==> config.mk <==
export PLATFORM = ihp-sg13g2
export DESIGN_NAME = apb_reg_arbiter
export DESIGN_NICKNAME = d
export VERILOG_FILES = /design/src/rtl/apb_reg_arbiter.sv
export SDC_FILE = /design/constraint.sdc
export NUM_CORES = 1
export LEC_CHECK = 0
export BUFFER_PORTS_ARGS = -buffer_cell sg13g2_buf_2
export CORE_MARGIN = 20
export CORE_UTILIZATION = 44
export DETAILED_ROUTE_END_ITERATION = 10
export PLACE_DENSITY = 0.82
export RECOVER_POWER = 50
export SETUP_SLACK_MARGIN = 0.4
export SLEW_MARGIN = 10
export SYNTH_ARGS = -nofsm -noshare
export SYNTH_HDL_FRONTEND = slang
export SYNTH_SLANG_ARGS = --single-unit
==> constraint.sdc <==
create_clock -name clk -period 1.4 [get_ports clk]
set_input_delay 0.28 -clock clk [delete_from_list [all_inputs] [get_ports clk]]
set_output_delay 0.28 -clock clk [all_outputs]
set_load 0.02 [all_outputs]
==> src/rtl/apb_reg_arbiter.sv <==
// rtl/apb_reg_arbiter.sv - round-robin arbiter sharing one APB register bus between requesters
//
// Purpose: grants one of NUM_REQ requesters at a time and runs its transfer
// through APB SETUP/ACCESS. It then returns read data and error status to the
// winner with a one-cycle ack pulse.
//
// Ports:
//   clk, rst_n             clock, asynchronous active-low reset
//   req[NUM_REQ]           per-requester request, held until its ack
//   req_write[NUM_REQ]     1 = write, 0 = read
//   req_addr[NUM_REQ][32]  per-requester address
//   req_wdata[NUM_REQ][32] per-requester write data
//   ack[NUM_REQ]           one-cycle completion pulse, one-hot or zero
//   rsp_rdata[32]          read data of the completed transfer (0 for writes)
//   rsp_err                pslverr / timeout status of the completed transfer
//   psel, penable, pwrite, paddr, pwdata   APB master outputs
//   pready, prdata, pslverr                APB slave responses
//
// Optional feature: define APB_ARB_TIMEOUT_EN to enable the ACCESS-phase timeout.
// The timeout completes the transfer after TIMEOUT_CYCLES ACCESS cycles
// without pready.
module apb_reg_arbiter #(
  parameter int NUM_REQ        = 4,
  parameter int TIMEOUT_CYCLES = 64
) (
  input  logic                     clk,
  input  logic                     rst_n,
  input  logic [NUM_REQ-1:0]       req,
  input  logic [NUM_REQ-1:0]       req_write,
  input  logic [NUM_REQ-1:0][31:0] req_addr,
  input  logic [NUM_REQ-1:0][31:0] req_wdata,
  output logic [NUM_REQ-1:0]       ack,
  output logic [31:0]              rsp_rdata,
  output logic                     rsp_err,
  output logic                     psel,
  output logic                     penable,
  output logic                     pwrite,
  output logic [31:0]              paddr,
  output logic [31:0]              pwdata,
  input  logic                     pready,
  input  logic [31:0]              prdata,
  input  logic                     pslverr
);

  localparam int IDX_W = (NUM_REQ > 1) ? $clog2(NUM_REQ) : 1;
  localparam logic [IDX_W-1:0] LAST_IDX = IDX_W'(NUM_REQ - 1);
  localparam logic [31:0] TIMEOUT_DATA = 32'hBADD_C0DE;

  typedef enum logic [1:0] {
    S_IDLE,
    S_SETUP,
    S_ACCESS
  } state_t;

  state_t              r_state;
  logic [IDX_W-1:0]    r_last_grant;
  logic [IDX_W-1:0]    r_grant;
  logic                r_write;
  logic [31:0]         r_addr;
  logic [31:0]         r_wdata;
  logic [31:0]         r_rdata;
  logic                r_err;
  logic                r_psel;
  logic                r_penable;
  logic [NUM_REQ-1:0]  r_ack;

  logic [NUM_REQ-1:0]  w_eligible;
  logic [NUM_REQ-1:0]  w_grant_oh;
  logic                w_found;
  logic [IDX_W-1:0]    w_pick;
  logic [IDX_W-1:0]    w_cand;

`ifdef APB_ARB_TIMEOUT_EN
  localparam int CNT_W = (TIMEOUT_CYCLES > 255) ? $clog2(TIMEOUT_CYCLES + 1) : 8;
  localparam logic [CNT_W-1:0] CNT_LAST = CNT_W'(TIMEOUT_CYCLES - 1);
  logic [CNT_W-1:0]    r_cnt;
`else
  // TIMEOUT_CYCLES has no effect in this build; only its legal range is referenced.
  if (TIMEOUT_CYCLES < 2) begin : g_timeout_cycles_unused
  end
`endif

  // The requester being acked this cycle may still hold req; keep it out of the search.
  assign w_eligible = req & ~r_ack;
  assign w_grant_oh = NUM_REQ'(1) << r_grant;

  // Round-robin search starting one past the last grant, wrapping at NUM_REQ.
  always_comb begin
    w_found = 1'b0;
    w_pick  = '0;
    w_cand  = '0;
    for (int i = 0; i < NUM_REQ; i++) begin
      w_cand = IDX_W'((int'(r_last_grant) + 1 + i) % NUM_REQ);
      if (!w_found && w_eligible[w_cand]) begin
        w_found = 1'b1;
        w_pick  = w_cand;
      end
    end
  end

  always_ff @(posedge clk or negedge rst_n) begin
    if (!rst_n) begin
      r_state      <= S_IDLE;
      r_last_grant <= LAST_IDX;
      r_grant      <= '0;
      r_write      <= 1'b0;
      r_addr       <= '0;
      r_wdata      <= '0;
      r_rdata      <= '0;
      r_err        <= 1'b0;
      r_psel       <= 1'b0;
      r_penable    <= 1'b0;
      r_ack        <= '0;
`ifdef APB_ARB_TIMEOUT_EN
      r_cnt        <= '0;
`endif
    end else begin
      r_ack <= '0;
      case (r_state)
        S_IDLE: begin
          if (w_found) begin
            r_grant      <= w_pick;
            r_last_grant <= w_pick;
            r_write      <= req_write[w_pick];
            r_addr       <= req_addr[w_pick];
            r_wdata      <= req_wdata[w_pick];
            r_psel       <= 1'b1;
            r_state      <= S_SETUP;
          end
        end
        S_SETUP: begin
          r_penable <= 1'b1;
          r_state   <= S_ACCESS;
`ifdef APB_ARB_TIMEOUT_EN
          r_cnt     <= '0;
`endif
        end
        S_ACCESS: begin
          if (pready) begin
            r_psel    <= 1'b0;
            r_penable <= 1'b0;
            r_ack     <= w_grant_oh;
            r_rdata   <= r_write ? '0 : prdata;
            r_err     <= pslverr;
            r_state   <= S_IDLE;
          end
`ifdef APB_ARB_TIMEOUT_EN
          // r_cnt holds the number of completed ACCESS cycles before this one.
          else if (r_cnt == CNT_LAST) begin
            r_psel    <= 1'b0;
            r_penable <= 1'b0;
            r_ack     <= w_grant_oh;
            r_rdata   <= TIMEOUT_DATA;
            r_err     <= 1'b1;
            r_state   <= S_IDLE;
          end else if (r_cnt != '1) begin
            r_cnt <= r_cnt + 1'b1;
          end
`endif
        end
        default: r_state <= S_IDLE;
      endcase
    end
  end

  assign ack       = r_ack;
  assign rsp_rdata = r_rdata;
  assign rsp_err   = r_err;
  assign psel      = r_psel;
  assign penable   = r_penable;
  assign pwrite    = r_write;
  assign paddr     = r_addr;
  assign pwdata    = r_wdata;

endmodule

# == Word-level counts from Yosys, hierarchy flattened ==
# Index checks and enable logic that the tools add are counted.
# classes
order_cmp,5
mux,32
eq_ne,4
addsub,4
reduce_logical,14
bitwise_logic,2
shift,1
# op_table
operator,n
binary-select mux 32 bit (select 2 bit),2
2-to-1 mux 32 bit,3
less-than comparator 2 x 3 -> 1 bit (second input constant),5
2-to-1 mux 2 bit,6
2-to-1 mux 1 bit,11
binary-select mux 1 bit (select 2 bit),5
2-to-1 mux 4 bit,2
AND reduction 2 bit,4
adder 2 bit (second input constant),3
one-hot mux 2 bit (3 select lines),1
AND 4 bit,1
!= test 2 bit (second input constant),2
NOT 4 bit,1
one-hot mux 1 bit (2 select lines),2
nonzero test 2 bit,2
<< shifter 1 x 2 -> 4 bit (first input constant),1
logical AND 1 bit,3
logical NOT 1 bit,3
AND reduction 3 bit,1
adder 2 x 1 -> 2 bit (second input constant),1
equality test 2 x 1 -> 1 bit (second input constant),1
equality test 2 bit (second input constant),1
logical NOT 2 bit,1
# word_totals
out_inout_bits,104
ff_bits,110
wordCells,73
inputBits,300

# == Logic depth before layout (Yosys ltp) ==
# Gate-level depths: netlist (run 1).
# depth
ltp_word,16
ltp_mapped,10
mapped_depth_nobuf,6

# == Least setup slack after synthesis (run 1) ==
# OpenSTA, ideal clock, no wires.
# synth_path
path_type,input to register
startpoint,in req[3]
endpoint,"reg r_addr[0], in the netlist paddr[0]"
arrival_ns,1.263
required_time_ns,1.281
setup_slack_ns,0.018
n_path_buf,4
stages,10
setup_time_ns,0.119
cell_sequence,nor2b_1 buf_2 a221oi_1 a21o_1 buf_2 nand2_2 buf_8 buf_8 mux2_1 a21o_1
# synth_via
elab_chain_cells,15
elab_cells_between_ends,26
cone_classes,mux: 18; bitwise: 1; reduce/logical: 7
# synth_lines
element,line_no,text
"start, declared",28,"input logic [NUM_REQ-1:0] req,"
AND 4 bit *,84,assign w_eligible = req & ~r_ack;
binary-select mux 1 bit (select 2 bit),94,if (!w_found && w_eligible[w_cand]) begin
2-to-1 mux 1 bit (implied by the code),94,
2-to-1 mux 1 bit,94,
logical NOT 1 bit,94,
logical AND 1 bit,94,
2-to-1 mux 1 bit,94,
logical NOT 1 bit,94,
logical AND 1 bit,94,
2-to-1 mux 1 bit,94,
logical NOT 1 bit,94,
logical AND 1 bit,94,
2-to-1 mux 2 bit,94,
binary-select mux 32 bit (select 2 bit),125,r_addr <= req_addr[w_pick];
2-to-1 mux 32 bit (implied by the code),125,
"end signal, assigned",125,
"end, declared",59,logic [31:0] r_addr;
# Every way passes the cells marked *; elsewhere a longest branch is shown, timed or not. The select of a mux whose other input is x is not followed.
# A chain may end at the register's enable or synchronous reset.

# == Final worst setup path (run 1) ==
# layout_path
startpoint,"reg r_ack[0], in the netlist ack[0]"
endpoint,"reg r_addr[18], in the netlist paddr[18]"
# layout_via
elab_chain_cells,16
elab_cells_between_ends,27
cone_classes,mux: 18; bitwise: 2; reduce/logical: 7
# layout_lines
element,line_no,text
"start, declared",65,logic [NUM_REQ-1:0] r_ack;
"start signal, assigned",142,r_ack <= w_grant_oh;
NOT 4 bit *,84,
AND 4 bit *,84,
binary-select mux 1 bit (select 2 bit),94,
2-to-1 mux 1 bit (implied by the code),94,
2-to-1 mux 1 bit,94,
logical NOT 1 bit,94,
logical AND 1 bit,94,
2-to-1 mux 1 bit,94,
logical NOT 1 bit,94,
logical AND 1 bit,94,
2-to-1 mux 1 bit,94,
logical NOT 1 bit,94,
logical AND 1 bit,94,
2-to-1 mux 2 bit,94,
binary-select mux 32 bit (select 2 bit),125,
2-to-1 mux 32 bit (implied by the code),125,
# Marked as above.

==> results of run 1 <==
==> per-stage QoR <==
step	instances	setup TNS, ns	hold WS (ns)
2_1_floorplan	873	0	0.2496
3_3_place_gp	1375	-10.90	0.2617
3_5_place_dp	1376	-15.53	0.2638
4_1_cts	1405	-0.1728	0.1199
5_1_grt	1419	-9.069	0.1048
6_report	1419	-3.397	0.1491
==> sequential cells by signal (all words and copies together), names as in the netlist <==
register / cells
rsp_err: 1
ack: 4
pwdata: 32
r_last_grant: 2
penable: 1
r_grant: 2
psel: 1
pwrite: 1
paddr: 32
rsp_rdata: 32
r_state: 2
==> cell families (layout without fill, tap and decap cells) <==
logic type,after synthesis,after routing,share of synthesized area [%]
compound gates,178,178,14.47
simple gates,351,351,24.89
buf+inv,167,713,9.979
flops,110,110,41.34
mux,67,67,9.325
==> Yosys cell counts, types with 2 or more instances <==
library cell  instances  share of area [%]
nor2b_1               5               0.35
dfrbpq_1            110                 41
buf_1                50                2.8
inv_1                69                2.9
buf_4                 2               0.22
a21o_1               71                6.9
nor4_1               65                5.4
nand4_1              65                5.4
nor3_1                4               0.28
nor2_1                5               0.28
a221oi_1              2               0.22
nand2_1              99                5.5
and2_1                2               0.14
buf_8                 8                1.4
nand2b_1             38                2.6
mux2_1               67                9.3
nand3_1              65                4.5
buf_2                38                2.6
a21oi_1               4               0.28
o21ai_1              99                6.9
a22oi_1               2               0.17
==> how the worst max path moves through the flow <==
stage,from,to,cells after the start
3_3_place_gp,req[3],pwdata[25],10
5_1_grt,ack[0],pwdata[3],9
3_5_place_dp,req[3],pwdata[3],11
4_1_cts,ack[0],pwdata[3],9
6_report,ack[0],paddr[18],10
2_1_floorplan,req[3],paddr[0],10
==> power by group <==
part / switching (W) / internal, W / total, W
Clock: 0.000945 / 0.00172 / 0.00266
Sequential: 0.000509 / 0.00639 / 0.00690
Combinational: 0.00513 / 0.00561 / 0.0107
==> critical path, cell delays in order (launching register included) <==
cell and delay (ns):
dfrbpq_2 0.19, nand2b_2 0.13, a221oi_1 0.21, buf_1 0.13
a21o_2 0.11, nand2_2 0.10, buf_8 0.13, buf_8 0.09
buf_16 0.07, mux2_1 0.14, a21o_1 0.11
==> routing by layer <==
layer	track usage [%]	wire, um	vias up
Metal4	0.1678	1830	4
Metal2	32.03	23350	4045
Metal1	-	-	4277
Metal3	20.09	20110	304
Metal5	0	26	-
==> final cells by class <==
class,instances,area [um2]
fill,1326,8649
timing repair buffer,625,7007
multi-input combinational,596,6390
sequential,110,5392
clock buffer,17,749.3
inverter,69,381.0
clock inverter,2,10.89
==> what timing repair did <==
action | CTS | global route
gates resized for setup | 46 | 34
cloned | 0 | 0
setup buffers | 10 | 14
pin swaps | 25 | 46
hold endpoints to repair | 0 | 0
endpoints found under the setup margin | 73 | 88
==> placed cells by master, fill, tap and decap left out, drive strengths merged <==
cell      n
and2      2
nand2b   38
nor4     65
dfrbpq  110
a21o     71
a221oi    2
nand3    65
buf     642
o21ai    99
nor2      5
inv      71
nand2   100
a21oi     4
and3      1
mux2     67
a22oi     2
nor3      5
nor2b     5
nand4    65
==> flow_metrics.env, run 1 <==
export IMPL_status="finished, violations left"
export IMPL_violations="fanout limit, setup timing"
export IMPL_power_static_leakage_nw=737.9
export IMPL_ir_drop_mv=26.79
export IMPL_gp_congestion=0.6417
export IMPL_p_total_w=0.02031
export IMPL_grt_max_degree=17
export IMPL_track_usage_pct=12.74
export IMPL_setup_viol=65
export IMPL_core_area_mm2=0.02858
export IMPL_syn_area_mm2=0.01304
export IMPL_r2r_start="ack[0]"
export IMPL_pre_cts_slack_ns=-0.3104
export IMPL_min_from="prdata[12]"
export IMPL_endpoint_kind="flop"
export IMPL_rows=44
export IMPL_rr_endpoint="paddr[18]"
export IMPL_powerDensity_mw_per_mm2=1019
export IMPL_dp_hpwl_um=36980
export IMPL_ys_ff_latch=110
export IMPL_r2r_cells=10
export IMPL_max_freq_ghz=0.6623
export IMPL_fin_area_mm2=0.01993
export IMPL_crit_path_start_kind="flop"
export IMPL_ys_seq_area_share_pct=41.34
export IMPL_max_cap_viol_count=0
export IMPL_period_share_pct=107.9
export IMPL_grt_pass1_vias=8464
export IMPL_num_vias=8630
export IMPL_cts_hold_buf=0
export IMPL_path_class="reg -> reg"
export IMPL_cp_arrival_ns=1.70
export IMPL_skew_ns=0.01039
export IMPL_dr_pass1_iters=6
export IMPL_ys_warn_count=1
export IMPL_drv_slew=0
export IMPL_drv_fanout=1
export IMPL_dieWidth_um=212.1
export IMPL_worst_hold_path_num_cells=3
export IMPL_layout_setup_ws_ns=-0.1099
export IMPL_cts_buffers=17
export IMPL_cts_tree="built"
export IMPL_ant_nets=0
export IMPL_reg2reg_slack_ns=-0.11
export IMPL_grt_pass1_wl_um=63990
export IMPL_layout_drive_gt1_share_pct=40.31
export IMPL_wirelength_um=45320
export IMPL_syn_nets=1173
export IMPL_die_area_mm2=0.04500
export IMPL_via_per_inst=6.082
export IMPL_num_antenna_cells=0
export IMPL_holdPathEnd="rsp_rdata[12]"
export IMPL_overflow=0
export IMPL_cts_root_buf="buf_8"
export IMPL_clock_path_buffers=2
export IMPL_cts_clk_slew_worst_paths_ns=0.03
export IMPL_cts_sinks=110
export IMPL_required_ns=1.59
export IMPL_drt_wirelength_per_cell_um=31.94
export IMPL_hold_path_class="in -> reg"
export IMPL_syn_area_per_cell_um2=14.93
export IMPL_io_buffer_count=403
export IMPL_area_growth_pct=52.89
export IMPL_synth_distinct_cells=24
export IMPL_rsz0062_at_grt="yes"
export IMPL_final_net_count=1719
export IMPL_io_pins=404
export IMPL_timing_final_crit_period_ns=1.510
export IMPL_htreeDepth=4
export IMPL_cp_max_fo=7
export IMPL_synthFlopType="dfrbpq_1"
export IMPL_start_util_pct=45.61
export IMPL_dpl_instance_area_mm2=0.01834
export IMPL_relSlewSlack_pct=89.72
export IMPL_insertion_delay_ns=0.30
export IMPL_drtIter0Drc=569
export IMPL_die_y_um=212.1
export IMPL_num_tap_cells=0
export IMPL_antenna_found_initial=0
export IMPL_final_util_pct=69.74
export IMPL_post_route_drc_count=0
export IMPL_hold_violations=0
export IMPL_syn_inst=873
export IMPL_worst_pin_slew_ns=0.2577
(Power assumes the default switching activity.)
==> run 2, diff against run 1 <==
--- a/config.mk
+++ b/config.mk
@@ -5,6 +5,7 @@
 export SDC_FILE = /design/constraint.sdc
 export NUM_CORES = 1
 export LEC_CHECK = 0
+export ABC_AREA = 1
 export BUFFER_PORTS_ARGS = -buffer_cell sg13g2_buf_2
 export CORE_MARGIN = 20
 export CORE_UTILIZATION = 44
==> run 2 against run 1 <==
The run still ends with fanout limit, setup timing unresolved. Fmax fell by 2.1%. Sequential cell count did not move. Design area rose by 3.2%. Cell count rose by 14%. Clock-buffer cell count rose by 13. Register-to-register slack got worse by 0.03 ns. Critical endpoint is now pwdata[9].
==> flow_metrics.env, run 2 <==
export IMPL_rr_endpoint="pwdata[9]"
export IMPL_track_usage_pct=12.81
export IMPL_mostFrequentLayoutCells="430 x buf_2, 307 x nand3_1, 298 x nand2_1, 145 x buf_1, 118 x nand2_2"
export IMPL_syn_nets=1322
export IMPL_cp_max_fo=8
export IMPL_worst_path_max_delay_cell="dfrbpq_1"
export IMPL_yosysTopAreaCell="dfrbpq_1"
export IMPL_overflow=0
export IMPL_final_util_pct=70.18
export IMPL_dp_hpwl_um=36840
export IMPL_final_net_count=1906
export IMPL_area_growth_pct=56.44
export IMPL_endpoint_kind="flop"
export IMPL_htreeDepth=4
export IMPL_crit_path_start_kind="flop"
export IMPL_synthFlopType="dfrbpq_1"
export IMPL_syn_area_per_cell_um2=12.87
export IMPL_dieWidth_um=212.9
export IMPL_hold_path_class="in -> reg"
export IMPL_skew_ns=0.006978
export IMPL_core_area_mm2=0.02931
export IMPL_drv_fanout=1
export IMPL_fin_area_mm2=0.02057
export IMPL_rsz0062_at_grt="yes"
export IMPL_insertion_delay_ns=0.30
export IMPL_r2r_start="r_last_grant[0]"
export IMPL_layout_drive_gt1_share_pct=40.95
export IMPL_die_y_um=212.9
export IMPL_setup_viol=68
export IMPL_antenna_found_initial=0
export IMPL_wirelength_um=44910
export IMPL_ys_warn_count=1
export IMPL_min_from="prdata[31]"
export IMPL_holdWs_ns=0.1472
export IMPL_r2r_cells=15
export IMPL_path_class="reg -> reg"
export IMPL_metal2_length_um=21960
export IMPL_grt_pass1_wl_um=65290
export IMPL_synth_common_cells="373 x nand2_1, 307 x nand3_1, 110 x dfrbpq_1, 47 x inv_1, 43 x nand2_2"
export IMPL_grt_pass1_vias=9075
export IMPL_start_util_pct=44.86
export IMPL_io_buffer_count=403
export IMPL_drt_wirelength_per_cell_um=27.74
export IMPL_syn_inst=1022
export IMPL_cts_sinks=110
export IMPL_synth_distinct_cells=21
export IMPL_num_antenna_cells=0
export IMPL_dpl_instance_area_mm2=0.01850
export IMPL_worst_hold_path_num_cells=3
export IMPL_synth_top_area_share_pct=40.98
export IMPL_crit_chain="buf_8 > inv_8 > nand3_1 > nand3_1 > nand2_2 > nand2_2 > nand3_1 > buf_2 > nand2_2 > buf_8 > buf_4 > nand2_1 > nand2_2 > nand2_1 > nand3_1"
export IMPL_ys_ff_latch=110
export IMPL_wl_metal4_um=2128
export IMPL_synth_most_common_cell="nand2_1"
export IMPL_via_per_inst=5.627
export IMPL_post_route_drc_count=0
export IMPL_cts_buffers=17
export IMPL_status="finished, violations left"
export IMPL_drtIter0Drc=576
export IMPL_layout_setup_ws_ns=-0.1421
export IMPL_clock_path_buffers=2
export IMPL_gp_congestion=0.6400
export IMPL_pre_cts_slack_ns=-0.3827
export IMPL_cts_clk_slew_worst_paths_ns=0.03
export IMPL_violations="fanout limit, setup timing"
export IMPL_max_freq_ghz=0.6485
export IMPL_die_area_mm2=0.04531
export IMPL_hold_violations=0
export IMPL_ys_seq_area_share_pct=40.98
export IMPL_reg2reg_slack_ns=-0.14
export IMPL_io_pins=404
export IMPL_final_common_cell="buf_2"
export IMPL_required_ns=1.58
export IMPL_ant_nets=0
export IMPL_timing_final_crit_period_ns=1.542
export IMPL_cts_root_buf="buf_8"
export IMPL_rows=45
export IMPL_drv_slew=0
export IMPL_num_tap_cells=0
export IMPL_num_vias=9110
export IMPL_relSlewSlack_pct=89.66
export IMPL_max_cap_viol_count=0
export IMPL_crit_path_max_incr_delay_ns=0.18
export IMPL_synth_area_leaders="dfrbpq_1 41%, nand3_1 21%, nand2_1 21%"
export IMPL_dr_pass1_iters=4
export IMPL_wl_metal3_um=20820
export IMPL_cts_tree="built"
export IMPL_syn_area_mm2=0.01315
export IMPL_period_share_pct=110.1
export IMPL_cp_arrival_ns=1.72
export IMPL_grt_max_degree=17
export IMPL_holdPathEnd="rsp_rdata[31]"
export IMPL_worst_pin_slew_ns=0.2594
==> run 2: how the worst max path moves through the flow <==
stage	start	end	slack, ns	cells after the start
after CTS	r_last_grant[0]	paddr[23]	-0.09	15
after global routing	r_last_grant[0]	paddr[28]	-0.25	17
after floorplan	r_last_grant[0]	pwdata[25]	0.09	14
after detailed placement	req[0]	pwdata[8]	-0.38	14
after global placement	req[2]	pwdata[0]	-0.23	12
final	r_last_grant[0]	pwdata[9]	-0.14	15
==> run 2: through the flow <==
stage / instances / setup TNS (ns)
2_1_floorplan: 1022 / 0
3_3_place_gp: 1557 / -10.31
3_5_place_dp: 1559 / -15.50
4_1_cts: 1610 / -3.859
5_1_grt: 1619 / -13.76
6_report: 1619 / -7.424
==> run 2: layer usage <==
metal   track usage [%]  vias up  part of all wire [%]
Metal1                -     4616                     -
Metal2            30.75     4139                    49
Metal3            21.25      355                    46
Metal4           0.3058        0                   4.7
Metal5                0        -                     0
==> run 2: kinds of logic after synthesis <==
group	count (synthesis)	synth area share, %
AO/OA/AOI/OAI	41	2.925
XOR/XNOR	1	0.1104
buffers and inverters	132	9.604
flip-flops	110	40.98
multiplexers	1	0.1380
AND/OR/NAND/NOR	737	46.24
==> run 2: cell type report <==
| type | count | area (um2) |
|---|---|---|
| Clock buffer | 30 | 843.7 |
| Inverter | 48 | 288.5 |
| Timing Repair Buffer | 649 | 7247 |
| Fill cell | 1398 | 8742 |
| Multi-Input combinational cell | 780 | 6789 |
| Sequential cell | 110 | 5391 |
| Clock inverter | 2 | 10.89 |
==> run 2: critical path: cells and delay by family (launching register included) <==
kind | cells | cell delay (ns)
buffers and inverters | 5 | 0.48
and+or+nand+nor | 10 | 0.77
DFF | 1 | 0.18
==> run 2: what timing repair did <==
| action | CTS | global route |
|---|---|---|
| resized for setup | 119 | 55 |
| pin swaps | 25 | 33 |
| setup endpoints to repair | 86 | 91 |
| hold buffers | 0 | 0 |
| setup buffers | 19 | 9 |
| gates cloned | 0 | 0 |
Power of run 2 is not shown: default switching activity piles up to over one toggle a cycle in this logic, so the estimate is an artifact.
